The PDK used here is IHP SG13G2 with a modified .lib file: the timing, capacitance and power values were changed, while the .lef, .gds and wire RC files are unchanged. All results below are for the modified .lib, and differ from what the original PDK gives.

--- src/rtl/switch_pkg.sv ---
// Shared constants and types for the switch sampler input stage.
package switch_pkg;

   localparam int DEFAULT_DEBOUNCE_CYCLES = 1000000;

   typedef enum logic {S_IDLE, S_HOLD} sampler_state_t;

endpackage

--- src/rtl/switch_sampler_if.sv ---
// Valid/ready channel carrying settled switch words to the downstream adder.
interface switch_sampler_if #(
   parameter int WIDTH = 8
);
   logic             out_valid;
   logic             out_ready;
   logic [WIDTH-1:0] out_data;

   modport master (output out_valid, output out_data, input out_ready);
   modport slave  (input out_valid, input out_data, output out_ready);
endinterface

--- src/rtl/switch_sync.sv ---
// Two-flop synchronizer bringing raw switch pins into the clock domain.
module switch_sync #(
   parameter int WIDTH = 8
) (
   input  logic             clk,
   input  logic             rst_n,
   input  logic [WIDTH-1:0] d,
   output logic [WIDTH-1:0] q
);

   logic [WIDTH-1:0] sync_p0;
   logic [WIDTH-1:0] sync_p1;

   always_ff @(posedge clk or negedge rst_n) begin
      if (!rst_n) begin
         sync_p0 <= '0;
         sync_p1 <= '0;
      end else begin
         sync_p0 <= d;
         sync_p1 <= sync_p0;
      end
   end

   assign q = sync_p1;

endmodule

--- src/rtl/switch_sampler.sv ---
// Synchronizes, debounces and offers settled switch words over valid/ready.
// Optional SWITCH_SAMPLER_CHANGE_COUNT_EN adds an 8-bit wrapping transfer counter.
module switch_sampler
   import switch_pkg::*;
#(
   parameter int WIDTH           = 8,
   parameter int DEBOUNCE_CYCLES = DEFAULT_DEBOUNCE_CYCLES
) (
   input  logic             CLOCK,
   input  logic             RESET_N,
   input  logic [WIDTH-1:0] SWITCH,
   switch_sampler_if.master out_if
`ifdef SWITCH_SAMPLER_CHANGE_COUNT_EN
   ,
   output logic [7:0]       change_count
`endif
);

   localparam int CNT_W = $clog2(DEBOUNCE_CYCLES);

   logic [WIDTH-1:0] sync2;
   logic [WIDTH-1:0] cand;
   logic [WIDTH-1:0] stable;
   logic [CNT_W-1:0] cnt;
   logic [WIDTH-1:0] data_q;
   logic [WIDTH-1:0] data_d;
   logic             xfer;
   sampler_state_t   state_q;
   sampler_state_t   state_d;

   switch_sync #(.WIDTH(WIDTH)) u_sync (
      .clk   (CLOCK),
      .rst_n (RESET_N),
      .d     (SWITCH),
      .q     (sync2)
   );

   // A change of sync2 always wins over a terminal count, restarting the hold window.
   always_ff @(posedge CLOCK or negedge RESET_N) begin
      if (!RESET_N) begin
         cand   <= '0;
         stable <= '0;
         cnt    <= '0;
      end else if (sync2 != cand) begin
         cand <= sync2;
         cnt  <= '0;
      end else if (cand != stable) begin
         if (cnt == CNT_W'(DEBOUNCE_CYCLES - 1)) begin
            stable <= cand;
            cnt    <= '0;
         end else begin
            cnt <= cnt + CNT_W'(1);
         end
      end else begin
         cnt <= '0;
      end
   end

   always_ff @(posedge CLOCK or negedge RESET_N) begin
      if (!RESET_N) begin
         state_q <= S_IDLE;
         data_q  <= '0;
      end else begin
         state_q <= state_d;
         data_q  <= data_d;
      end
   end

   // data_q is both the offered word and the last accepted one, so repeats are suppressed.
   always_comb begin
      state_d = state_q;
      data_d  = data_q;
      case (state_q)
         S_IDLE: begin
            if (stable != data_q) begin
               data_d  = stable;
               state_d = S_HOLD;
            end
         end
         S_HOLD: begin
            if (xfer) begin
               if (stable != data_q) begin
                  data_d = stable;
               end else begin
                  state_d = S_IDLE;
               end
            end
         end
      endcase
   end

   assign out_if.out_valid = (state_q == S_HOLD);
   assign out_if.out_data  = data_q;
   assign xfer             = out_if.out_valid & out_if.out_ready;

`ifdef SWITCH_SAMPLER_CHANGE_COUNT_EN
   always_ff @(posedge CLOCK or negedge RESET_N) begin
      if (!RESET_N) begin
         change_count <= '0;
      end else if (xfer) begin
         change_count <= change_count + 8'd1;
      end
   end
`endif

endmodule
--- src/flat_wrapper.sv ---
// flat-port wrapper written by rule: the top's interface ports become plain ports
module switch_sampler_flat import switch_pkg::*;
#(
   parameter int WIDTH           = 8,
   parameter int DEBOUNCE_CYCLES = DEFAULT_DEBOUNCE_CYCLES
)
  (CLOCK, RESET_N, SWITCH, out_if_out_valid, out_if_out_data, out_if_out_ready);
  switch_sampler_if #(.WIDTH(WIDTH)) out_if_i ();
  input  logic CLOCK;
  input  logic RESET_N;
  input  logic [WIDTH-1:0] SWITCH;
  output wire logic [$bits(out_if_i.out_valid)-1:0] out_if_out_valid;
  output wire logic [$bits(out_if_i.out_data)-1:0] out_if_out_data;
  input wire logic [$bits(out_if_i.out_ready)-1:0] out_if_out_ready;
  assign out_if_out_valid = out_if_i.out_valid;
  assign out_if_out_data = out_if_i.out_data;
  assign out_if_i.out_ready = out_if_out_ready;
  switch_sampler #(.WIDTH(WIDTH), .DEBOUNCE_CYCLES(DEBOUNCE_CYCLES)) u_core (.CLOCK(CLOCK), .RESET_N(RESET_N), .SWITCH(SWITCH), .out_if(out_if_i));
endmodule
--- config.mk ---
export PLATFORM = ihp-sg13g2
export DESIGN_NAME = switch_sampler_flat
export DESIGN_NICKNAME = d
export VERILOG_FILES = /design/src/rtl/switch_pkg.sv /design/src/rtl/switch_sampler_if.sv /design/src/rtl/switch_sync.sv /design/src/rtl/switch_sampler.sv /design/src/flat_wrapper.sv
export SDC_FILE = /design/constraint.sdc
export NUM_CORES = 1
export LEC_CHECK = 0
export BUFFER_PORTS_ARGS = -buffer_cell sg13g2_buf_2
export CORE_UTILIZATION = 55
export CTS_CLUSTER_DIAMETER = 50
export CTS_CLUSTER_SIZE = 8
export DETAILED_ROUTE_END_ITERATION = 12
export LIB_FILES = /design/modified/sg13g2_stdcell_typ_1p20V_25C.lib
export PLACE_DENSITY_LB_ADDON = 0.15
export SLEW_MARGIN = 0
export SYNTH_ARGS = -nofsm -noshare
export SYNTH_HDL_FRONTEND = slang
export SYNTH_HIERARCHICAL = 1
export SYNTH_SLANG_ARGS = --single-unit
--- constraint.sdc ---
create_clock -name CLOCK -period 1.32 [get_ports CLOCK]
set_clock_uncertainty 0.05 [all_clocks]
set_input_delay 0.132 -clock CLOCK [delete_from_list [all_inputs] [get_ports CLOCK]]
set_output_delay 0.132 -clock CLOCK [all_outputs]
set_load 0.03 [all_outputs]
--- ihp-sg13g2_excerpts/config.mk ---
# Some lines of ihp-sg13g2/config.mk
# A value set with ?= is a default, which the design's own settings replace.
export DONT_USE_CELLS += \
sg13g2_lgcp_1 \
sg13g2_sighold \
sg13g2_slgcp_1 \
sg13g2_dfrbp_2
export CORE_MARGIN ?= 17.5
export PLACE_DENSITY ?= 0.65
export MIN_ROUTING_LAYER    ?= Metal2
export MAX_ROUTING_LAYER    ?= Metal5
--- ihp-sg13g2_excerpts/tech.lef ---
# Some lines of ihp-sg13g2/lef/sg13g2_tech.lef
LAYER Metal1
  TYPE ROUTING ;
  DIRECTION HORIZONTAL ;
  PITCH 0.42 ;
  WIDTH 0.16 ;
END Metal1
LAYER Metal2
  TYPE ROUTING ;
  DIRECTION VERTICAL ;
  PITCH 0.48 ;
  WIDTH 0.20 ;
END Metal2
LAYER Metal3
  TYPE ROUTING ;
  DIRECTION HORIZONTAL ;
  PITCH 0.42 ;
  WIDTH 0.20 ;
END Metal3
LAYER Metal4
  TYPE ROUTING ;
  DIRECTION VERTICAL ;
  PITCH 0.48 ;
  WIDTH 0.20 ;
END Metal4
LAYER Metal5
  TYPE ROUTING ;
  DIRECTION HORIZONTAL ;
  PITCH 0.42 ;
  WIDTH 0.20 ;
END Metal5
# Some lines of ihp-sg13g2/lef/sg13g2_stdcell.lef
SITE CoreSite
  CLASS CORE ;
  SIZE 0.48 BY 3.78 ;
END CoreSite
--- ihp-sg13g2_excerpts/setRC.tcl ---
# Some lines of ihp-sg13g2/setRC.tcl
# Resistance in kohm and capacitance in pF, per um of wire. Final timing uses extracted values instead.
set_layer_rc -layer Metal2 -resistance 2.53519E-03 -capacitance 1.69121E-04
set_layer_rc -layer Metal3 -resistance 1.54329E-03 -capacitance 1.82832E-04
set_layer_rc -layer Metal4 -resistance 6.31424E-04 -capacitance 1.66454E-04
set_layer_rc -layer Metal5 -resistance 6.84051E-04 -capacitance 8.57431E-05
set_wire_rc -signal -resistance 2.07259E-03 -capacitance 1.73072E-04
set_wire_rc -clock -resistance 2.48603E-03 -capacitance 1.44812E-04
--- ihp-sg13g2_excerpts/modified/cells.lib ---
/* modified .lib: these are not the original PDK's values */
/* Excerpt of the modified library that the flow read. Cells: for some kinds of gate, the type with
   the most instances after synthesis of the first run. Some cells of the worst setup path after
   synthesis of the first run are included. Some of that path's arcs have their delay table, with
   only the index points near the path's slews and loads. Of an arc's conditions, only those that
   set its delay on the path are kept. Further tables are examples, with their first few index
   points only. Other cells, attributes and tables are omitted. */
/* /design/modified/sg13g2_stdcell_typ_1p20V_25C.lib (modified) */
library (sg13g2_stdcell_typ_1p20V_25C) {
  delay_model : table_lookup;
  capacitive_load_unit (1,pf);
  leakage_power_unit : "1pW";
  time_unit : "1ns";
  voltage_unit : "1V";
  input_threshold_pct_fall : 50;
  input_threshold_pct_rise : 50;
  nom_voltage : 1.2;
  output_threshold_pct_fall : 50;
  output_threshold_pct_rise : 50;
  slew_lower_threshold_pct_fall : 20;
  slew_lower_threshold_pct_rise : 20;
  slew_upper_threshold_pct_fall : 80;
  slew_upper_threshold_pct_rise : 80;
  power_lut_template (POWER_7x7ds1) {
    variable_1 : input_transition_time;
    variable_2 : total_output_net_capacitance;
  }
  lu_table_template (TIMING_DELAY_7x7ds1) {
    variable_1 : input_net_transition;
    variable_2 : total_output_net_capacitance;
  }
  power_lut_template (passive_POWER_7x1ds1) {
    variable_1 : input_transition_time;
  }
  cell (sg13g2_a21o_1) {
    area : 12.7008;
    cell_leakage_power : 104.475;
    pin (X) {
      direction : "output";
      function : "((A1*A2)+B1)";
      max_capacitance : 0.3;
      timing () {
        related_pin : "A2";
        timing_sense : positive_unate;
        timing_type : combinational;
        when : "!B1";
        cell_rise (TIMING_DELAY_7x7ds1) {
          index_1 ("0.0186, 0.0966, 0.174");
          index_2 ("0.001, 0.0234");
          values ( \
            "0.055896, 0.102483", \
            "0.0778213, 0.124689", \
            "0.0938329, 0.141423" \
          );
        }
      }
    }
    pin (A1) {
      direction : "input";
      capacitance : 0.00217406;
    }
    pin (A2) {
      direction : "input";
      capacitance : 0.00224587;
    }
    pin (B1) {
      direction : "input";
      capacitance : 0.0021053;
    }
  }
  cell (sg13g2_and2_1) {
    area : 9.072;
    cell_leakage_power : 114.216;
    pin (X) {
      direction : "output";
      function : "(A*B)";
      max_capacitance : 0.3;
      timing () {
        related_pin : "A";
        timing_sense : positive_unate;
        timing_type : combinational;
        cell_rise (TIMING_DELAY_7x7ds1) {
          index_1 ("0.0186, 0.0966");
          index_2 ("0.001, 0.0234");
          values ( \
            "0.0583418, 0.118872", \
            "0.0866687, 0.148056" \
          );
        }
      }
    }
    pin (A) {
      direction : "input";
      capacitance : 0.00221203;
    }
    pin (B) {
      direction : "input";
      capacitance : 0.00220642;
    }
  }
  cell (sg13g2_buf_1) {
    area : 7.2576;
    cell_leakage_power : 68.3965;
    pin (X) {
      direction : "output";
      function : "A";
      max_capacitance : 0.3;
    }
    pin (A) {
      direction : "input";
      capacitance : 0.00251236;
    }
  }
  cell (sg13g2_buf_2) {
    area : 9.072;
    pin (X) {
      direction : "output";
      function : "A";
      max_capacitance : 0.6;
      timing () {
        related_pin : "A";
        timing_sense : positive_unate;
        timing_type : combinational;
        cell_rise (TIMING_DELAY_7x7ds1) {
          index_1 ("0.0186, 0.0966");
          index_2 ("0.001, 0.0468, 0.078");
          values ( \
            "0.0493401, 0.111058, 0.149571", \
            "0.0822874, 0.144956, 0.183427" \
          );
        }
      }
    }
    pin (A) {
      direction : "input";
      capacitance : 0.00290738;
    }
  }
  cell (sg13g2_dfrbpq_1) {
    area : 48.9888;
    cell_leakage_power : 326.73;
    pin (Q) {
      direction : "output";
      function : "IQ";
      max_capacitance : 0.3;
      timing () {
        related_pin : "CLK";
        timing_sense : non_unate;
        timing_type : rising_edge;
        cell_fall (TIMING_DELAY_7x7ds1) {
          index_1 ("0.0186, 0.0966, 0.174");
          index_2 ("0.001, 0.0234, 0.039, 0.0648");
          values ( \
            "0.129599, 0.175659, 0.204734, 0.252722", \
            "0.161191, 0.207357, 0.236547, 0.284509", \
            "0.182429, 0.22857, 0.257728, 0.305675" \
          );
        }
      }
    }
    pin (CLK) {
      direction : "input";
      capacitance : 0.00310204;
      internal_power () {
        rise_power (passive_POWER_7x1ds1) {
          index_1 ("0.0186, 0.0966");
          values ( \
            "0.0110468, 0.0106605" \
          );
        }
      }
    }
    pin (D) {
      direction : "input";
      capacitance : 0.00158997;
    }
    pin (RESET_B) {
      direction : "input";
      capacitance : 0.00569706;
    }
    ff (IQ,IQN) {
      clear : "RESET_B'";
      clocked_on : "CLK";
      next_state : "D";
    }
  }
  cell (sg13g2_inv_1) {
    area : 5.4432;
    cell_leakage_power : 66.1534;
    pin (Y) {
      direction : "output";
      function : "!(A)";
      max_capacitance : 0.3;
      timing () {
        related_pin : "A";
        timing_sense : negative_unate;
        timing_type : combinational;
        cell_rise (TIMING_DELAY_7x7ds1) {
          index_1 ("0.0186, 0.0966, 0.174");
          index_2 ("0.001, 0.0234");
          values ( \
            "0.0213873, 0.0882928", \
            "0.0414267, 0.132474", \
            "0.0514377, 0.167471" \
          );
        }
      }
    }
    pin (A) {
      direction : "input";
      capacitance : 0.00232263;
    }
  }
  cell (sg13g2_mux2_1) {
    area : 18.144;
    cell_leakage_power : 251.266;
    pin (X) {
      direction : "output";
      function : "(!S*A0)+(S*A1)";
      max_capacitance : 0.3;
      timing () {
        related_pin : "S";
        timing_sense : negative_unate;
        timing_type : combinational;
        when : "(A0 * !A1)";
        cell_fall (TIMING_DELAY_7x7ds1) {
          index_1 ("0.0186, 0.0966, 0.174");
          index_2 ("0.001, 0.0234");
          values ( \
            "0.151082, 0.223106", \
            "0.187471, 0.259417", \
            "0.21066, 0.282477" \
          );
        }
      }
      internal_power () {
        related_pin : "S";
        rise_power (POWER_7x7ds1) {
          index_1 ("0.0186, 0.0966, 0.174");
          index_2 ("0.001, 0.0234, 0.039");
          values ( \
            "0.00816909, 0.00851163, 0.00853638", \
            "0.00808689, 0.00841206, 0.00846462", \
            "0.00805881, 0.00832026, 0.0083757" \
          );
        }
      }
    }
    pin (A0) {
      direction : "input";
      capacitance : 0.00222444;
    }
    pin (A1) {
      direction : "input";
      capacitance : 0.00230769;
    }
    pin (S) {
      direction : "input";
      capacitance : 0.00404025;
    }
  }
  cell (sg13g2_nand4_1) {
    area : 10.8864;
    cell_leakage_power : 61.3531;
    pin (Y) {
      direction : "output";
      function : "!(A*B*C*D)";
      max_capacitance : 0.3;
      timing () {
        related_pin : "A";
        timing_sense : negative_unate;
        timing_type : combinational;
        cell_rise (TIMING_DELAY_7x7ds1) {
          index_1 ("0.0186, 0.0966");
          index_2 ("0.001, 0.0234, 0.039");
          values ( \
            "0.0196232, 0.0653417, 0.0964721", \
            "0.0378182, 0.0964786, 0.128549" \
          );
        }
      }
    }
    pin (A) {
      direction : "input";
      capacitance : 0.00255522;
    }
    pin (B) {
      direction : "input";
      capacitance : 0.0026792;
    }
    pin (C) {
      direction : "input";
      capacitance : 0.00269587;
    }
    pin (D) {
      direction : "input";
      capacitance : 0.00266941;
    }
  }
  cell (sg13g2_nor2_1) {
    area : 7.2576;
    cell_leakage_power : 84.582;
    pin (Y) {
      direction : "output";
      function : "!(A+B)";
      max_capacitance : 0.3;
    }
    pin (A) {
      direction : "input";
      capacitance : 0.00297987;
    }
    pin (B) {
      direction : "input";
      capacitance : 0.00286068;
    }
  }
  cell (sg13g2_nor4_1) {
    area : 10.8864;
    pin (Y) {
      direction : "output";
      function : "!(A+B+C+D)";
      max_capacitance : 0.3;
      timing () {
        related_pin : "A";
        timing_sense : negative_unate;
        timing_type : combinational;
        cell_rise (TIMING_DELAY_7x7ds1) {
          index_1 ("0.0186, 0.0966");
          index_2 ("0.001, 0.0234");
          values ( \
            "0.107759, 0.35582", \
            "0.13128, 0.380066" \
          );
        }
      }
    }
    pin (A) {
      direction : "input";
      capacitance : 0.00292701;
    }
    pin (B) {
      direction : "input";
      capacitance : 0.00294294;
    }
    pin (C) {
      direction : "input";
      capacitance : 0.00291288;
    }
    pin (D) {
      direction : "input";
      capacitance : 0.00277594;
    }
  }
  cell (sg13g2_or4_1) {
    area : 14.5152;
    cell_leakage_power : 96.805;
    pin (X) {
      direction : "output";
      function : "(A+B+C+D)";
      max_capacitance : 0.3;
      timing () {
        related_pin : "A";
        timing_sense : positive_unate;
        timing_type : combinational;
        cell_rise (TIMING_DELAY_7x7ds1) {
          index_1 ("0.0186, 0.0966, 0.174");
          index_2 ("0.001, 0.0234");
          values ( \
            "0.070252, 0.142679", \
            "0.115055, 0.187323", \
            "0.146015, 0.219567" \
          );
        }
      }
    }
    pin (A) {
      direction : "input";
      capacitance : 0.00230319;
    }
    pin (B) {
      direction : "input";
      capacitance : 0.00222246;
    }
    pin (C) {
      direction : "input";
      capacitance : 0.00219331;
    }
    pin (D) {
      direction : "input";
      capacitance : 0.00212024;
    }
  }
  cell (sg13g2_xor2_1) {
    area : 14.5152;
    cell_leakage_power : 129.372;
    pin (X) {
      direction : "output";
      function : "(A^B)";
      max_capacitance : 0.3;
      timing () {
        related_pin : "B";
        timing_sense : positive_unate;
        timing_type : combinational;
        when : "!A";
        cell_fall (TIMING_DELAY_7x7ds1) {
          index_1 ("0.0966, 0.174");
          index_2 ("0.001, 0.0234");
          values ( \
            "0.137979, 0.214677", \
            "0.164123, 0.24275" \
          );
        }
      }
      internal_power () {
        related_pin : "B";
        rise_power (POWER_7x7ds1) {
          index_1 ("0.0186, 0.0966");
          index_2 ("0.001, 0.0234");
          values ( \
            "0.00786684, 0.00740331", \
            "0.00709535, 0.0070339" \
          );
        }
      }
    }
    pin (A) {
      direction : "input";
      capacitance : 0.0063198;
    }
    pin (B) {
      direction : "input";
      capacitance : 0.00564917;
    }
  }
}
# results with the modified .lib
Word-level counts from Yosys, hierarchy flattened
Cells that the tools add are included.
{"block": "word_totals", "reg_bits": 61, "in_bits": 11, "output_inout_bits": 9, "elab_cells": 26}
{"block": "op_classes", "n_addsub": 1, "eq_ne": 5, "mux": 9, "bitwise_logic": 3, "n_reduce_logical": 1}
{"op": "2-to-1 mux 20 bit", "n": 3}
{"op": "!= test 8 bit", "n": 3}
{"op": "adder 20 x 1 -> 20 bit, second input constant", "n": 1}
{"op": "== test 20 bit, second input constant", "n": 1}
{"op": "2-to-1 mux 8 bit", "n": 2}
{"op": "case mux 8 bit (2 select lines)", "n": 1}
{"op": "AND reduction 3 bit", "n": 1}
{"op": "2-to-1 mux 1 bit", "n": 2}
{"op": "!= test 2 x 1 -> 1 bit, second input constant", "n": 1}
{"op": "inverter 1 bit", "n": 2}
{"op": "case mux 1 bit (2 select lines)", "n": 1}
{"op": "AND 1 bit", "n": 1}

Logic depth before layout (Yosys ltp)
Gate-level depths: netlist of the first run.
{"block": "depth", "word_depth": 4, "ltp_mapped": 6, "mapped_depth_nobuf": 5}

By module
The synthesis of the first run kept the hierarchy.
{"module": "switch_sampler", "instances": 1, "cells_per_inst": 184, "area_per_inst_um2": 3826.6, "seq_area_each_um2": 2204.5}
{"module": "switch_sync", "instances": 1, "cells_per_inst": 16, "area_per_inst_um2": 783.8, "seq_area_each_um2": 783.8}

Least setup slack after synthesis of the first run
Ideal clock, no wire load.
{"block": "synth_path", "kind": "register -> register", "startpoint": "register u_core.data_q[5], in the netlist u_core/out_if.out_data[5]", "endpoint": "register u_core.data_q[0], in the netlist u_core/out_if.out_data[0]", "setup_ps": 104, "t_arrival_ps": 870, "t_required_ps": 1166, "setup_slack_ps": 296, "stages_incl_launch_ff": 6, "path_buffers": 1, "synth_period_minus_slack_ps": 1024, "cell_sequence": "dfrbpq_1 > xor2_1 > nor4_1 > a21o_1 > buf_2 > mux2_1"}
{"block": "synth_between", "elab_chain_len": 4}
{"element": "start: declaration", "line_no": "switch_sampler.sv:25", "source": "logic [WIDTH-1:0] data_q;"}
{"element": "start signal: assignment", "line_no": "switch_sampler.sv:65", "source": "data_q <= data_d;"}
{"element": "!= test 8 bit (*)", "line_no": "switch_sampler.sv:75, switch_sampler.sv:82"}
{"element": "2-to-1 mux 8 bit (*)"}
{"element": "2-to-1 mux 8 bit"}
{"element": "case mux 8 bit (2 select lines) (*)"}
Every way passes the cells marked *; elsewhere a longest branch is shown, timed or not. The select of a mux whose other input is x is not followed.
A chain may end at the register's enable or synchronous reset.

Worst setup path after layout of the first run
{"block": "layout_path", "startpoint": "register u_core.cnt[0]", "endpoint": "register u_core.cnt[19]"}
{"block": "layout_between", "elab_chain_len": 4, "elab_cells_between_ends": 5, "classes_between": "add/sub (1); eq/ne (1); mux (3)"}
{"element": "start: declaration", "line_no": "switch_sampler.sv:24", "source": "logic [CNT_W-1:0] cnt;"}
{"element": "start signal: assignment", "line_no": "switch_sampler.sv:52", "source": "cnt <= cnt + CNT_W'(1);"}
{"element": "adder 20 x 1 -> 20 bit / == test 20 bit (equally long branches)", "line_no": "switch_sampler.sv:52, switch_sampler.sv:48"}
{"element": "2-to-1 mux 20 bit (*)", "line_no": "switch_sampler.sv:48", "source": "if (cnt == CNT_W'(DEBOUNCE_CYCLES - 1)) begin"}
{"element": "2-to-1 mux 20 bit (*)", "line_no": "switch_sampler.sv:47", "source": "end else if (cand != stable) begin"}
{"element": "2-to-1 mux 20 bit (*)", "line_no": "switch_sampler.sv:44", "source": "end else if (sync2 != cand) begin"}
Every way passes the cells marked *; elsewhere a longest branch is shown, timed or not.

The excerpt's cells in the synthesized netlist of the first run
{"cell": "dfrbpq_1", "n": 61, "area_um2": 2988.3}
{"cell": "xor2_1", "n": 29, "area_um2": 420.9}
{"cell": "nor2_1", "n": 26, "area_um2": 188.7}
{"cell": "mux2_1", "n": 16, "area_um2": 290.3}
{"cell": "nand4_1", "n": 11, "area_um2": 119.8}
{"cell": "buf_1", "n": 10, "area_um2": 72.6}
{"cell": "nor4_1", "n": 4, "area_um2": 43.5}
{"cell": "and2_1", "n": 2, "area_um2": 18.1}
{"cell": "or4_1", "n": 1, "area_um2": 14.5}
{"cell": "a21o_1", "n": 1, "area_um2": 12.7}
{"cell": "buf_2", "n": 1, "area_um2": 9.1}
{"cell": "inv_1", "n": 1, "area_um2": 5.4}
{"cell": "other types (9)", "n": 37, "area_um2": 426.4}
{"cell": "total", "n": 200, "area_um2": 4610.4}

Worst setup path after synthesis of the first run, arc by arc
Ideal clock, no wire load.
{"block": "synth_path_start", "kind": "register -> register", "launch_clock_arrival_ns": 0.0000}
{"cell": "dfrbpq_1", "arc": "CLK->Q", "edge_in_out": "rise->fall", "input_transition_ns": 0.0000, "output_load_pF": 0.0378, "cell_delay_ns": 0.1950}
{"cell": "xor2_1", "arc": "B->X", "edge_in_out": "fall->fall", "input_transition_ns": 0.1021, "output_load_pF": 0.0030, "cell_delay_ns": 0.1466}
{"cell": "nor4_1", "arc": "A->Y", "edge_in_out": "fall->rise", "input_transition_ns": 0.0727, "output_load_pF": 0.0050, "cell_delay_ns": 0.1690}
{"cell": "a21o_1", "arc": "A2->X", "edge_in_out": "rise->rise", "input_transition_ns": 0.1402, "output_load_pF": 0.0030, "cell_delay_ns": 0.0910}
{"cell": "buf_2", "arc": "A->X", "edge_in_out": "rise->rise", "input_transition_ns": 0.0206, "output_load_pF": 0.0326, "cell_delay_ns": 0.0928}
{"cell": "mux2_1", "arc": "S->X", "edge_in_out": "rise->fall", "input_transition_ns": 0.0673, "output_load_pF": 0.0016, "cell_delay_ns": 0.1758}
{"block": "synth_path_end", "t_arrival_ns": 0.8701, "t_required_ns": 1.1662, "setup_slack_ns": 0.2961}

# results with the modified .lib
==> metrics.txt, run 1 <==
# TYPE chip_impl_metric gauge
chip_impl_info{name="outcome",value="complete, but fails checks"} 1
chip_impl_info{name="violations",value="fanout limit"} 1
chip_impl_metric{name="grt_max_degree",unit=""} 17
chip_impl_metric{name="buffers_on_ports",unit=""} 19
chip_impl_metric{name="std_cell_rows",unit=""} 23
chip_impl_metric{name="floorplan.die.height",unit="um"} 127
chip_impl_info{name="layout.cells.most_common_list",value="sg13g2_dfrbpq_1, sg13g2_xor2_1, sg13g2_nor2_1, sg13g2_buf_2"} 1
chip_impl_metric{name="wl_metal3",unit="um"} 2320
chip_impl_metric{name="initial_core_util",unit="%"} 58.1
chip_impl_metric{name="postRouteAntennaNets",unit=""} 0
chip_impl_metric{name="ys_seq_elements",unit=""} 61
chip_impl_metric{name="arrival",unit="ns"} 1.32
chip_impl_metric{name="synth_fp_nets",unit=""} 211
chip_impl_metric{name="finalNetCount",unit=""} 260
chip_impl_metric{name="fin_crit_sh",unit="%"} 89.8
chip_impl_metric{name="worst-path-max-fanout",unit=""} 6
chip_impl_info{name="critPathKind",value="reg2reg"} 1
chip_impl_metric{name="grt_pass1_vias",unit=""} 1544
chip_impl_metric{name="cp_data_required_time",unit="ns"} 1.46
chip_impl_info{name="ys_top_cells_by_area",value="sg13g2_dfrbpq_1, sg13g2_xor2_1, sg13g2_mux2_1"} 1
chip_impl_metric{name="cts_made_buffers",unit=""} 17
chip_impl_metric{name="synth_warnings",unit=""} 5
chip_impl_metric{name="yosysUniqueCellTypes",unit=""} 21
chip_impl_metric{name="place.gp.congestion",unit=""} 0.475
chip_impl_metric{name="route.final.wire_length",unit="um"} 5380
chip_impl_metric{name="critPathMaxStageDelay",unit="ns"} 0.27
chip_impl_metric{name="wire_per_inst",unit="um"} 21.5
chip_impl_metric{name="cts_max_level",unit=""} 4
chip_impl_metric{name="layout.cells.non_filler",unit=""} 250
chip_impl_metric{name="placed_cell_area",unit="um^2"} 4770
chip_impl_metric{name="cellPowerDensity",unit="nW/um^2"} 704
chip_impl_metric{name="num_vias",unit=""} 1442
chip_impl_metric{name="grt_first_pass_wirelength",unit="um"} 9270
chip_impl_metric{name="diodes",unit=""} 0
chip_impl_info{name="cts_tree",value="done"} 1
chip_impl_metric{name="timing.final.ws_setup",unit="ns"} 0.134
chip_impl_metric{name="metal2_layer_wirelength_in_the_final_routing",unit="um"} 2950
chip_impl_metric{name="transition_time_of_the_tightest_slew_check_pin",unit="ns"} 0.273
chip_impl_metric{name="globalRoute.totalOverflow",unit=""} 0
chip_impl_info{name="rsz0062_at_grt",value="no"} 1
chip_impl_metric{name="clock_sinks",unit=""} 61
chip_impl_metric{name="clock_latency_on_the_worst_skew_pair",unit="ns"} 0.29
chip_impl_info{name="cts_root_buffer",value="sg13g2_buf_4"} 1
chip_impl_metric{name="worst_vdd_ir",unit="mV"} 4.48
chip_impl_metric{name="n_tap_cell",unit=""} 0
chip_impl_metric{name="die_area",unit="um^2"} 16000
chip_impl_metric{name="maxSlewHeadroom",unit="%"} 89.1
chip_impl_metric{name="post-route-min-period",unit="ns"} 1.19
chip_impl_metric{name="post_drt_via_cell_ratio",unit=""} 5.77
chip_impl_metric{name="first_iteration_detailed_routing_drc_count",unit=""} 36
chip_impl_metric{name="static-leakage-power",unit="uW"} 0.126
chip_impl_info{name="worstSetupStartpointType",value="flip-flop"} 1
chip_impl_metric{name="setup_violations",unit=""} 0
chip_impl_metric{name="maximum_clock_insertion_buffer_count",unit=""} 2
chip_impl_metric{name="floorplan.die.width",unit="um"} 127
chip_impl_metric{name="max_fanout_violation_count",unit=""} 1
chip_impl_metric{name="fin_setup_tns",unit="ns"} 0
chip_impl_info{name="mostFrequentLayoutCell",value="sg13g2_dfrbpq_1"} 1
chip_impl_metric{name="report.power.total",unit="uW"} 3780
chip_impl_metric{name="drv_cap",unit=""} 0
chip_impl_info{name="crit_path_cell_trace",value="nand4_1, nor4_2, nand4_1, xor2_1, nor2_2"} 1
chip_impl_info{name="hp-class",value="reg2reg"} 1
chip_impl_metric{name="drc",unit=""} 0
chip_impl_metric{name="detailedRoute.firstPassIterationCount",unit=""} 4
chip_impl_metric{name="floorplan.core_area",unit="um^2"} 7930
chip_impl_metric{name="post-synth-top-area-fraction",unit="%"} 64.8
chip_impl_metric{name="post-dp-hpwl",unit="um"} 3850
chip_impl_info{name="worst_setup_path_end_kind",value="flip-flop"} 1
chip_impl_metric{name="cts.clk_slew.worst_paths",unit="ns"} 0.03
chip_impl_metric{name="final_hold_viol_count",unit=""} 0
chip_impl_metric{name="post-route-cell-area",unit="um^2"} 5370
chip_impl_metric{name="cells_after_synth",unit=""} 200
chip_impl_metric{name="synthesis.area",unit="um^2"} 4610
chip_impl_metric{name="average_footprint_of_a_synthesized_cell",unit="um^2"} 23.1
chip_impl_metric{name="maxClockFrequency",unit="MHz"} 844
chip_impl_metric{name="final_layout_size_suffix_gt1_share",unit="%"} 17.6
chip_impl_info{name="yosysTopAreaCell",value="sg13g2_dfrbpq_1"} 1
chip_impl_metric{name="cts.repair.resized",unit=""} 0
chip_impl_metric{name="number_of_antenna_violations_at_the_first_check_in_global_routing",unit=""} 0
chip_impl_metric{name="ios",unit=""} 20
chip_impl_metric{name="synth_sequential_area_ratio",unit="%"} 64.8
chip_impl_metric{name="grt_usage",unit="%"} 5.35
chip_impl_metric{name="flow.area_growth_from_synthesis",unit="%"} 16.4
chip_impl_info{name="timing.critical_path.slowest_stage_cell",value="sg13g2_nor4_2"} 1
chip_impl_metric{name="post-place-cells",unit=""} 219
chip_impl_metric{name="final_max_slew_viol_count",unit=""} 0
chip_impl_metric{name="dr_wl_metal4",unit="um"} 116
chip_impl_info{name="crit_top_cell",value="sg13g2_nand4_1"} 1
chip_impl_metric{name="dpl_worst_slack",unit="ns"} 0.101
-- power breakdown --
group          switching [uW]  internal (uW)  total, uW
Sequential               13.5           2510       2530
Clock                     527            656       1180
Combinational            37.0           33.6       70.6
-- worst max-delay path, delay by kind of cell (launching register included) --
kind	cells	cell delay, ns
and+or+nand+nor	4	0.69
DFF	1	0.19
xor gates and xnor gates	1	0.15
-- final timing paths --
check,startpoint,endpoint,slack [ns],cells after the start
setup / recovery,u_core/cnt[0],u_core/cnt[19],0.13,5
hold / removal,u_core/u_sync/sync_p0[1],u_core/u_sync/q[1],0.11,0
setup reg to reg,u_core/cnt[0],u_core/cnt[19],0.13,5
hold reg to reg,u_core/u_sync/sync_p0[1],u_core/u_sync/q[1],0.11,0
max in group asynchronous,RESET_N,u_core/u_sync/sync_p0[3],0.56,4
min in group asynchronous,RESET_N,u_core/cnt[1],0.30,2
-- cells in the mapped netlist --
cell,instances
sg13g2_nand3b_1,1
sg13g2_buf_1,10
sg13g2_nand4_1,11
sg13g2_xor2_1,29
sg13g2_nor3_1,1
sg13g2_nor4_1,4
sg13g2_xnor2_1,14
sg13g2_dfrbpq_1,61
sg13g2_mux2_1,16
sg13g2_nor2_1,26
sg13g2_inv_1,1
sg13g2_nand2_1,8
sg13g2_nor2b_1,3
sg13g2_buf_4,2
sg13g2_nor2_2,1
sg13g2_and2_1,2
sg13g2_nand3_1,6
sg13g2_or4_1,1
sg13g2_buf_2,1
sg13g2_a21o_1,1
sg13g2_nor4_2,1
-- per-stage QoR --
step           utilization, %  hold slack (ns)
4_1_cts                  67.5            0.111
6_report                 67.7            0.111
5_1_grt                  67.7            0.112
3_5_place_dp             60.2            0.105
3_3_place_gp             60.2            0.104
2_1_floorplan               -            0.104
-- registers in the layout, summed over array words and instances, names as in the netlist --
register,count
u_core/cnt,20
u_core/out_if.out_data,8
u_core/u_sync/sync_p0,8
u_core/out_if.out_valid,1
u_core/stable,8
u_core/cand,8
u_core/u_sync/q,8
-- cells by family (layout without fill, tap and decap cells) --
kind of cell    after synthesis  count (layout)  share of synthesized area, %
compound gates                1               1                         0.275
xor+xnor                     43              43                          13.5
simple gates                 65              65                          12.6
mux                          16              16                          6.30
flops                        61              61                          64.8
buf+inv                      14              64                          2.52
-- area by class of cell --
class / instances / area [um^2]
inverters: 1 / 5.44
fillers: 342 / 2560
clock buffers: 20 / 419
flip-flops and latches: 61 / 2990
repair buffers: 43 / 448
multi-input cells: 125 / 1510
-- what timing repair did --
item | in CTS | in global routing
hold buffers | 10 | 0
setup buffers | 0 | 1
endpoints found under the hold margin | 11 | 0
endpoints found under the setup margin | 0 | 9
-- routing by layer --
layer / global-route usage [%] / up-vias / share of wire, %
Metal5: 0 / - / 0
Metal3: 8.30 / 23 / 43
Metal2: 13.6 / 605 / 55
Metal4: 0.119 / 0 / 2.2
Metal1: - / 814 / -
Note: power is estimated with default switching activity, not from simulation.
==> inputs of run 2 (changes only) <==
--- a/config.mk
+++ b/config.mk
@@ -5,6 +5,7 @@
 export SDC_FILE = /design/constraint.sdc
 export NUM_CORES = 1
 export LEC_CHECK = 0
+export ABC_AREA = 1
 export BUFFER_PORTS_ARGS = -buffer_cell sg13g2_buf_2
 export CORE_UTILIZATION = 55
 export CTS_CLUSTER_DIAMETER = 50
# results with the modified .lib
==> run 2 against run 1 <==
The flow still finishes with violations (fanout limit); largest power group unchanged; sequential power about the same; synthesized cell count up 23%; core utilization up 1.5 points; via count up 17%; first-iteration DRC count up 110%; critical path depth up 7; combinational power up 2%; total power up 0.15%; clock power about the same.
==> metrics.txt, run 2 <==
# TYPE chip_impl_metric gauge
chip_impl_info{name="outcome",value="complete, but fails checks"} 1
chip_impl_info{name="violations",value="fanout limit"} 1
chip_impl_metric{name="wire_per_inst",unit="um"} 19.8
chip_impl_metric{name="cts.clk_slew.worst_paths",unit="ns"} 0.03
chip_impl_metric{name="clock_latency_on_the_worst_skew_pair",unit="ns"} 0.30
chip_impl_info{name="dominant_combinational_cell_family_by_area_after_synthesis",value="simple AND/OR/NAND/NOR gates"} 1
chip_impl_metric{name="floorplan.die.width",unit="um"} 127
chip_impl_info{name="worst_setup_path_end_kind",value="flip-flop"} 1
chip_impl_metric{name="n_tap_cell",unit=""} 0
chip_impl_metric{name="drv_cap",unit=""} 0
chip_impl_metric{name="synth-compound-area-share",unit="%"} 5.19
chip_impl_metric{name="critPathMaxStageDelay",unit="ns"} 0.16
chip_impl_metric{name="flow.area_growth_from_synthesis",unit="%"} 18.5
chip_impl_metric{name="grt_usage",unit="%"} 5.86
chip_impl_info{name="timing.critical_path.slowest_stage_cell",value="sg13g2_dfrbpq_2"} 1
chip_impl_metric{name="cts_max_level",unit=""} 4
chip_impl_metric{name="number_of_flip_flops_in_the_largest_register",unit=""} 20
chip_impl_metric{name="maxSlewHeadroom",unit="%"} 91.7
chip_impl_metric{name="buffers_on_ports",unit=""} 19
chip_impl_metric{name="postRouteAntennaNets",unit=""} 0
chip_impl_metric{name="floorplan.core_area",unit="um^2"} 7970
chip_impl_info{name="layout.cells.most_common_list",value="sg13g2_dfrbpq_1, sg13g2_inv_1, sg13g2_nand2_1, sg13g2_buf_2, sg13g2_buf_1"} 1
chip_impl_info{name="critPathKind",value="reg2reg"} 1
chip_impl_metric{name="num_vias",unit=""} 1688
chip_impl_metric{name="wl_metal3",unit="um"} 2740
chip_impl_metric{name="synth_xor_xnor_area_share",unit="%"} 7.17
chip_impl_metric{name="dr_wl_metal4",unit="um"} 36
chip_impl_info{name="ys_top_cells_by_area",value="sg13g2_dfrbpq_1, sg13g2_xnor2_1, sg13g2_nand2_1"} 1
chip_impl_metric{name="fin_setup_tns",unit="ns"} 0
chip_impl_metric{name="transition_time_of_the_tightest_slew_check_pin",unit="ns"} 0.208
chip_impl_metric{name="die_area",unit="um^2"} 16100
chip_impl_metric{name="fin_crit_sh",unit="%"} 93.3
chip_impl_info{name="critical_path.top_delay_family",value="simple AND/OR/NAND/NOR gates"} 1
chip_impl_metric{name="final_max_slew_viol_count",unit=""} 0
chip_impl_metric{name="synthesis.area",unit="um^2"} 4650
chip_impl_metric{name="layout.cells.non_filler",unit=""} 306
chip_impl_info{name="synth_ff_type",value="sg13g2_dfrbpq_1"} 1
chip_impl_metric{name="route.final.wire_length",unit="um"} 6060
chip_impl_metric{name="maxClockFrequency",unit="MHz"} 812
chip_impl_metric{name="report.power.total",unit="uW"} 3790
chip_impl_metric{name="placed_cell_area",unit="um^2"} 4870
chip_impl_metric{name="average_footprint_of_a_synthesized_cell",unit="um^2"} 19.0
chip_impl_metric{name="synth_sequential_area_ratio",unit="%"} 64.2
chip_impl_metric{name="globalRoute.totalOverflow",unit=""} 0
chip_impl_metric{name="post_drt_via_cell_ratio",unit=""} 5.52
chip_impl_metric{name="post-route-min-period",unit="ns"} 1.23
chip_impl_info{name="crit_path_cell_trace",value="nand2_2, nor2_2, nand4_1, buf_4, nor2_2, nand4_1, nor2b_2, nand4_1, nor2b_2, nand4_1, nand2_1, nor2b_2"} 1
chip_impl_metric{name="grt_first_pass_wirelength",unit="um"} 10100
chip_impl_metric{name="setup_violations",unit=""} 0
chip_impl_metric{name="metal2_layer_wirelength_in_the_final_routing",unit="um"} 3290
chip_impl_metric{name="ys_seq_elements",unit=""} 61
chip_impl_metric{name="post-synth-top-area-fraction",unit="%"} 64.2
chip_impl_metric{name="cellPowerDensity",unit="nW/um^2"} 686
chip_impl_metric{name="post-place-cells",unit=""} 269
chip_impl_info{name="cts_tree",value="done"} 1
chip_impl_metric{name="grt_max_degree",unit=""} 17
chip_impl_metric{name="critical_path_buf_inv_count",unit=""} 1
chip_impl_info{name="mostFrequentLayoutCell",value="sg13g2_dfrbpq_1"} 1
chip_impl_metric{name="finalNetCount",unit=""} 316
chip_impl_metric{name="final_hold_viol_count",unit=""} 0
chip_impl_metric{name="drc",unit=""} 0
chip_impl_metric{name="cells_after_synth",unit=""} 245
chip_impl_metric{name="post-route-cell-area",unit="um^2"} 5520
chip_impl_metric{name="maximum_clock_insertion_buffer_count",unit=""} 2
chip_impl_info{name="crit_top_cell",value="sg13g2_nand4_1"} 1
chip_impl_metric{name="place.gp.congestion",unit=""} 0.467
chip_impl_metric{name="arrival",unit="ns"} 1.38
chip_impl_info{name="yosysMostFrequentCell",value="sg13g2_dfrbpq_1"} 1
chip_impl_info{name="synthTopCellsByCount",value="sg13g2_dfrbpq_1, sg13g2_inv_1, sg13g2_nand2_1, sg13g2_nor2_1, sg13g2_xnor2_1"} 1
chip_impl_info{name="worstSetupStartpointType",value="flip-flop"} 1
chip_impl_metric{name="floorplan.die.height",unit="um"} 127
chip_impl_info{name="hp-class",value="reg2reg"} 1
chip_impl_info{name="rsz0062_at_grt",value="yes"} 1
chip_impl_metric{name="worst_vdd_ir",unit="mV"} 6.25
chip_impl_metric{name="max_fanout_violation_count",unit=""} 1
chip_impl_metric{name="number_of_antenna_violations_at_the_first_check_in_global_routing",unit=""} 0
chip_impl_metric{name="initial_core_util",unit="%"} 58.4
chip_impl_metric{name="ios",unit=""} 20
chip_impl_metric{name="static-leakage-power",unit="uW"} 0.121
chip_impl_info{name="yosysTopAreaCell",value="sg13g2_dfrbpq_1"} 1
chip_impl_metric{name="yosysUniqueCellTypes",unit=""} 23
chip_impl_metric{name="synth_simple_gate_area_share",unit="%"} 18.2
chip_impl_metric{name="worst-path-max-fanout",unit=""} 4
chip_impl_metric{name="post-dp-hpwl",unit="um"} 4240
chip_impl_metric{name="cp_data_required_time",unit="ns"} 1.47
chip_impl_metric{name="detailedRoute.firstPassIterationCount",unit=""} 6
chip_impl_metric{name="cts_made_buffers",unit=""} 17
chip_impl_metric{name="clock_sinks",unit=""} 61
chip_impl_metric{name="grt_pass1_vias",unit=""} 1753
chip_impl_metric{name="filler_cell_count",unit=""} 353
chip_impl_info{name="max_flop_register",value="u_core/cnt"} 1
chip_impl_metric{name="first_iteration_detailed_routing_drc_count",unit=""} 77
chip_impl_metric{name="diodes",unit=""} 0
chip_impl_metric{name="final_layout_size_suffix_gt1_share",unit="%"} 19.3
chip_impl_info{name="cts_root_buffer",value="sg13g2_buf_4"} 1
chip_impl_metric{name="synth_fp_nets",unit=""} 256
chip_impl_metric{name="synth_warnings",unit=""} 5
chip_impl_metric{name="std_cell_rows",unit=""} 23
chip_impl_metric{name="muxShareOfSynthArea",unit="%"} 0
[run 2: cell count changes after synthesis, sizes merged, moves of 9 or more]
cell | previous run | this run
xor2 | 29 | 8
mux2 | 16 | 0
nand2 | 8 | 29
inv | 1 | 30
o21ai | 0 | 13
a21oi | 0 | 13
nor2 | 27 | 18
[run 2: cell type report]
type / count / area [um^2] / share of cell area, %
Sequential cell: 61 / 2990 / 54.2
Multi-Input combinational cell: 144 / 1420 / 25.8
Inverter: 30 / 171 / 3.09
Clock buffer: 20 / 419 / 7.60
Timing Repair Buffer: 51 / 510 / 9.24
[run 2: timing repair]
item	4_1_cts	5_1_grt
hold buffers	10	0
setup buffers	0	7
hold endpoints to repair	12	0
resized for setup	0	3
setup endpoints to repair	0	6
[run 2: through the flow]
stage | setup slack (ns) | hold WS [ns] | utilization (%)
2_1_floorplan | 0.222 | 0.104 | -
3_3_place_gp | 0.0769 | 0.104 | 61.1
3_5_place_dp | 0.0443 | 0.105 | 61.1
4_1_cts | 0.0444 | 0.111 | 68.4
5_1_grt | -0.0237 | 0.115 | 69.2
6_report | 0.0883 | 0.110 | 69.2
[run 2: final timing paths]
path / startpoint / endpoint / slack (ns) / cells past startpoint
worst max-delay path: u_core/cnt[1] / u_core/cnt[19] / 0.09 / 12
worst min-delay path: u_core/u_sync/sync_p0[0] / u_core/u_sync/q[0] / 0.11 / 0
worst max register to register: u_core/cnt[1] / u_core/cnt[19] / 0.09 / 12
worst min register to register: u_core/u_sync/sync_p0[0] / u_core/u_sync/q[0] / 0.11 / 0
max in group asynchronous: RESET_N / u_core/out_if.out_data[2] / 0.50 / 4
min in group asynchronous: RESET_N / u_core/cnt[18] / 0.32 / 2
[run 2: cells by family (layout without fill, tap and decap cells)]
family	Yosys count	in the layout
buffers and inverters	40	101
AND/OR/NAND/NOR	95	95
flip-flops	61	61
AO/OA/AOI/OAI	26	26
XOR/XNOR	23	23
[run 2: routing by layer]
layer	part of all wire, %	vias up	GRT usage [%]
Metal5	0	-	0
Metal3	45	12	9.62
Metal4	0.59	0	0
Metal2	54	717	14.4
Metal1	-	959	-
[run 2: report_power, final]
part / switching [uW] / total [uW] / internal (uW)
registers: 13.7 / 2530 / 2510
clock network: 530 / 1190 / 657
logic: 38.3 / 72.3 / 34.0
total: 582 / 3790 / 3200
==> inputs of run 3 (changes only) <==
--- a/config.mk
+++ b/config.mk
@@ -12,7 +12,7 @@
 export CTS_CLUSTER_SIZE = 8
 export DETAILED_ROUTE_END_ITERATION = 12
 export LIB_FILES = /design/modified/sg13g2_stdcell_typ_1p20V_25C.lib
-export PLACE_DENSITY_LB_ADDON = 0.15
+export PLACE_DENSITY = 0.77
 export SLEW_MARGIN = 0
 export SYNTH_ARGS = -nofsm -noshare
 export SYNTH_HDL_FRONTEND = slang
# results with the modified .lib
==> run 3 against run 2 <==
The flow still finishes with violations (fanout limit); clock power barely moved; register-to-register slack barely moved; total power barely moved; maximum frequency fell by 0.37%; combinational power rose by 2%; sequential cell count did not move; highest routed layer unchanged; routed wire length fell by 0.53%; worst hold slack got worse by 0.00054 ns.
==> metrics.txt, run 3 (synthesis results as in run 2) <==
# TYPE chip_impl_metric gauge
chip_impl_metric{name="maximum_clock_insertion_buffer_count",unit=""} 2
chip_impl_metric{name="detailedRoute.firstPassIterationCount",unit=""} 4
chip_impl_metric{name="static-leakage-power",unit="uW"} 0.117
chip_impl_metric{name="fin_crit_sh",unit="%"} 93.7
chip_impl_metric{name="diodes",unit=""} 0
chip_impl_metric{name="grt_usage",unit="%"} 5.82
chip_impl_info{name="crit_path_end",value="u_core/cnt[18]"} 1
chip_impl_info{name="timing.critical_path.slowest_stage_cell",value="sg13g2_dfrbpq_1"} 1
chip_impl_metric{name="transition_time_of_the_tightest_slew_check_pin",unit="ns"} 0.212
chip_impl_metric{name="post-route-min-period",unit="ns"} 1.24
chip_impl_metric{name="maxClockFrequency",unit="MHz"} 809
chip_impl_metric{name="worst-r2r-cell-count",unit=""} 11
chip_impl_metric{name="worst-path-max-fanout",unit=""} 6
chip_impl_metric{name="cts_made_buffers",unit=""} 17
chip_impl_metric{name="setup_violations",unit=""} 0
chip_impl_metric{name="final_max_slew_viol_count",unit=""} 0
chip_impl_metric{name="timing.final.ws_setup",unit="ns"} 0.0837
chip_impl_metric{name="number_of_flip_flops_in_the_largest_register",unit=""} 20
chip_impl_metric{name="finalNetCount",unit=""} 326
chip_impl_metric{name="fin_util",unit="%"} 69.8
chip_impl_metric{name="sequentialPowerShare",unit="%"} 66.7
chip_impl_metric{name="total_switching_power",unit="uW"} 582
chip_impl_metric{name="grt_pass1_vias",unit=""} 1743
chip_impl_info{name="cts_root_buffer",value="sg13g2_buf_4"} 1
chip_impl_metric{name="filler_cell_count",unit=""} 366
chip_impl_metric{name="critical_path_cell_count",unit=""} 11
chip_impl_info{name="critPathKind",value="reg2reg"} 1
chip_impl_metric{name="wl_metal3",unit="um"} 2600
chip_impl_metric{name="die_area",unit="um^2"} 16100
chip_impl_metric{name="grt_max_degree",unit=""} 17
chip_impl_metric{name="n_tap_cell",unit=""} 0
chip_impl_metric{name="number_of_antenna_violations_at_the_first_check_in_global_routing",unit=""} 0
chip_impl_metric{name="critPathMaxStageDelay",unit="ns"} 0.16
chip_impl_metric{name="floorplan.die.width",unit="um"} 127
chip_impl_metric{name="globalRoute.totalOverflow",unit=""} 0
chip_impl_info{name="timing.rr.end",value="u_core/cnt[18]"} 1
chip_impl_info{name="layout.cells.most_common_list",value="sg13g2_dfrbpq_1, sg13g2_buf_1, sg13g2_inv_1, sg13g2_nand2_1, sg13g2_buf_2"} 1
chip_impl_metric{name="multi_input_comb_area",unit="um^2"} 1420
chip_impl_metric{name="clock_power_share",unit="%"} 31.3
chip_impl_metric{name="grt_first_pass_wirelength",unit="um"} 10100
chip_impl_info{name="outcome",value="complete, but fails checks"} 1
chip_impl_metric{name="report.power.total",unit="uW"} 3790
chip_impl_info{name="hp-class",value="reg2reg"} 1
chip_impl_metric{name="clock_sinks",unit=""} 61
chip_impl_metric{name="arrival",unit="ns"} 1.39
chip_impl_metric{name="hold_slack",unit="ns"} 0.110
chip_impl_metric{name="buffers_on_ports",unit=""} 19
chip_impl_metric{name="metal2_layer_wirelength_in_the_final_routing",unit="um"} 3320
chip_impl_metric{name="max_fanout_violation_count",unit=""} 1
chip_impl_info{name="worst_setup_path_end_kind",value="flip-flop"} 1
chip_impl_metric{name="post_drt_via_cell_ratio",unit=""} 5.41
chip_impl_metric{name="first_iteration_detailed_routing_drc_count",unit=""} 55
chip_impl_metric{name="r2r_slack",unit="ns"} 0.08
chip_impl_metric{name="route.final.wire_length",unit="um"} 6030
chip_impl_metric{name="place.gp.congestion",unit=""} 0.471
chip_impl_metric{name="std_cell_rows",unit=""} 23
chip_impl_metric{name="ios",unit=""} 20
chip_impl_metric{name="maxSlewHeadroom",unit="%"} 91.6
chip_impl_metric{name="postRouteAntennaNets",unit=""} 0
chip_impl_metric{name="dr_wl_metal4",unit="um"} 102
chip_impl_info{name="ff_to_ff_start",value="u_core/cnt[0]"} 1
chip_impl_info{name="startpoint",value="u_core/cnt[0]"} 1
chip_impl_info{name="max_flop_register",value="u_core/cnt"} 1
chip_impl_metric{name="final_hold_viol_count",unit=""} 0
chip_impl_metric{name="post-dp-hpwl",unit="um"} 4390
chip_impl_info{name="worstSetupStartpointType",value="flip-flop"} 1
chip_impl_metric{name="worst_vdd_ir",unit="mV"} 4.28
chip_impl_info{name="violations",value="fanout limit"} 1
chip_impl_metric{name="cp_data_required_time",unit="ns"} 1.47
chip_impl_metric{name="flow.area_growth_from_synthesis",unit="%"} 19.6
chip_impl_info{name="critical_path.top_delay_family",value="simple AND/OR/NAND/NOR gates"} 1
chip_impl_metric{name="combPwrFrac",unit="%"} 1.9
chip_impl_metric{name="final_layout_size_suffix_gt1_share",unit="%"} 17.1
chip_impl_metric{name="cts.repair.resized",unit=""} 0
chip_impl_metric{name="swShare",unit="%"} 15.4
chip_impl_metric{name="cts.clk_slew.worst_paths",unit="ns"} 0.03
chip_impl_info{name="crit_top_cell",value="sg13g2_nor2b_2"} 1
chip_impl_info{name="mostFrequentLayoutCell",value="sg13g2_dfrbpq_1"} 1
chip_impl_metric{name="wire_per_inst",unit="um"} 19.1
chip_impl_metric{name="floorplan.core_area",unit="um^2"} 7970
chip_impl_metric{name="floorplan.die.height",unit="um"} 127
chip_impl_metric{name="cellPowerDensity",unit="nW/um^2"} 680
chip_impl_metric{name="critical_path_buf_inv_count",unit=""} 0
chip_impl_metric{name="internal-power",unit="uW"} 3210
chip_impl_metric{name="dpl_worst_slack",unit="ns"} 0.0813
chip_impl_info{name="crit_path_cell_trace",value="nand3_1, nor2b_2, nand4_1, nor2b_2, nand4_1, nor2b_2, nand4_1, nor2b_2, nand2_2, a21oi_2, and2_1"} 1
chip_impl_metric{name="initial_core_util",unit="%"} 58.4
chip_impl_metric{name="cts_max_level",unit=""} 4
chip_impl_metric{name="drc",unit=""} 0
chip_impl_info{name="cts_tree",value="done"} 1
chip_impl_info{name="highest-signal-layer",value="Metal4"} 1
chip_impl_metric{name="final-seq-area",unit="um^2"} 2990
chip_impl_metric{name="num_vias",unit=""} 1708
chip_impl_metric{name="drv_cap",unit=""} 0
chip_impl_metric{name="clock_latency_on_the_worst_skew_pair",unit="ns"} 0.30
-- run 3: metrics by stage --
step                      instance area (um^2)  TNS [ns]  cells
after CTS                                 5490         0    306
after global routing                      5570   -0.0448    316
final                                     5570         0    316
after floorplan                           4650         0    245
after detailed placement                  4910         0    276
after global placement                    4910         0    276
-- run 3: cell type report --
| type | instances | share of cell area, % |
|---|---|---|
| repair buffers | 61 | 10.2 |
| clock buffers | 20 | 7.53 |
| multi-input cells | 144 | 25.5 |
| flip-flops and latches | 61 | 53.7 |
| inverters | 30 | 3.06 |
-- run 3: worst min-delay path by stage --
stage	from	to	slack, ns	cells after the start
6_report	u_core/u_sync/sync_p0[0]	u_core/u_sync/q[0]	0.11	0
3_5_place_dp	u_core/u_sync/sync_p0[5]	u_core/u_sync/q[5]	0.10	0
5_1_grt	u_core/u_sync/sync_p0[6]	u_core/u_sync/q[6]	0.11	0
3_3_place_gp	u_core/u_sync/sync_p0[6]	u_core/u_sync/q[6]	0.10	0
4_1_cts	u_core/u_sync/sync_p0[4]	u_core/u_sync/q[4]	0.11	0
2_1_floorplan	u_core/u_sync/sync_p0[0]	u_core/u_sync/q[0]	0.10	0
-- run 3: what timing repair did --
item,in CTS,in global routing
endpoints found under the hold margin,10,0
hold buffers,10,0
setup buffers,0,10
endpoints found under the setup margin,0,5
-- run 3: per-layer routing --
| layer | vias up | GRT usage [%] |
|---|---|---|
| Metal1 | 978 | - |
| Metal2 | 708 | 14.4 |
| Metal3 | 22 | 9.48 |
| Metal4 | 0 | 0 |
| Metal5 | - | 0 |
-- run 3: power groups by stage --
| stage | clock network [uW] | registers, uW | logic (uW) |
|---|---|---|---|
| 2_1_floorplan | 0 | 2550 | 23.0 |
| 3_3_place_gp | 0 | 2550 | 59.5 |
| 3_5_place_dp | 0 | 2550 | 61.7 |
| 4_1_cts | 1220 | 2530 | 74.8 |
| 5_1_grt | 1310 | 2530 | 82.6 |
| 6_report | 1190 | 2530 | 73.8 |
-- run 3: worst reg2reg max path, stage delays in order (launching register included) --
cell             delay, ns
sg13g2_dfrbpq_1       0.16
sg13g2_nand3_1        0.09
sg13g2_nor2b_2        0.08
sg13g2_nand4_1        0.09
sg13g2_nor2b_2        0.08
sg13g2_nand4_1        0.11
sg13g2_nor2b_2        0.08
sg13g2_nand4_1        0.12
sg13g2_nor2b_2        0.13
sg13g2_nand2_2        0.05
sg13g2_a21oi_2        0.04
sg13g2_and2_1         0.07
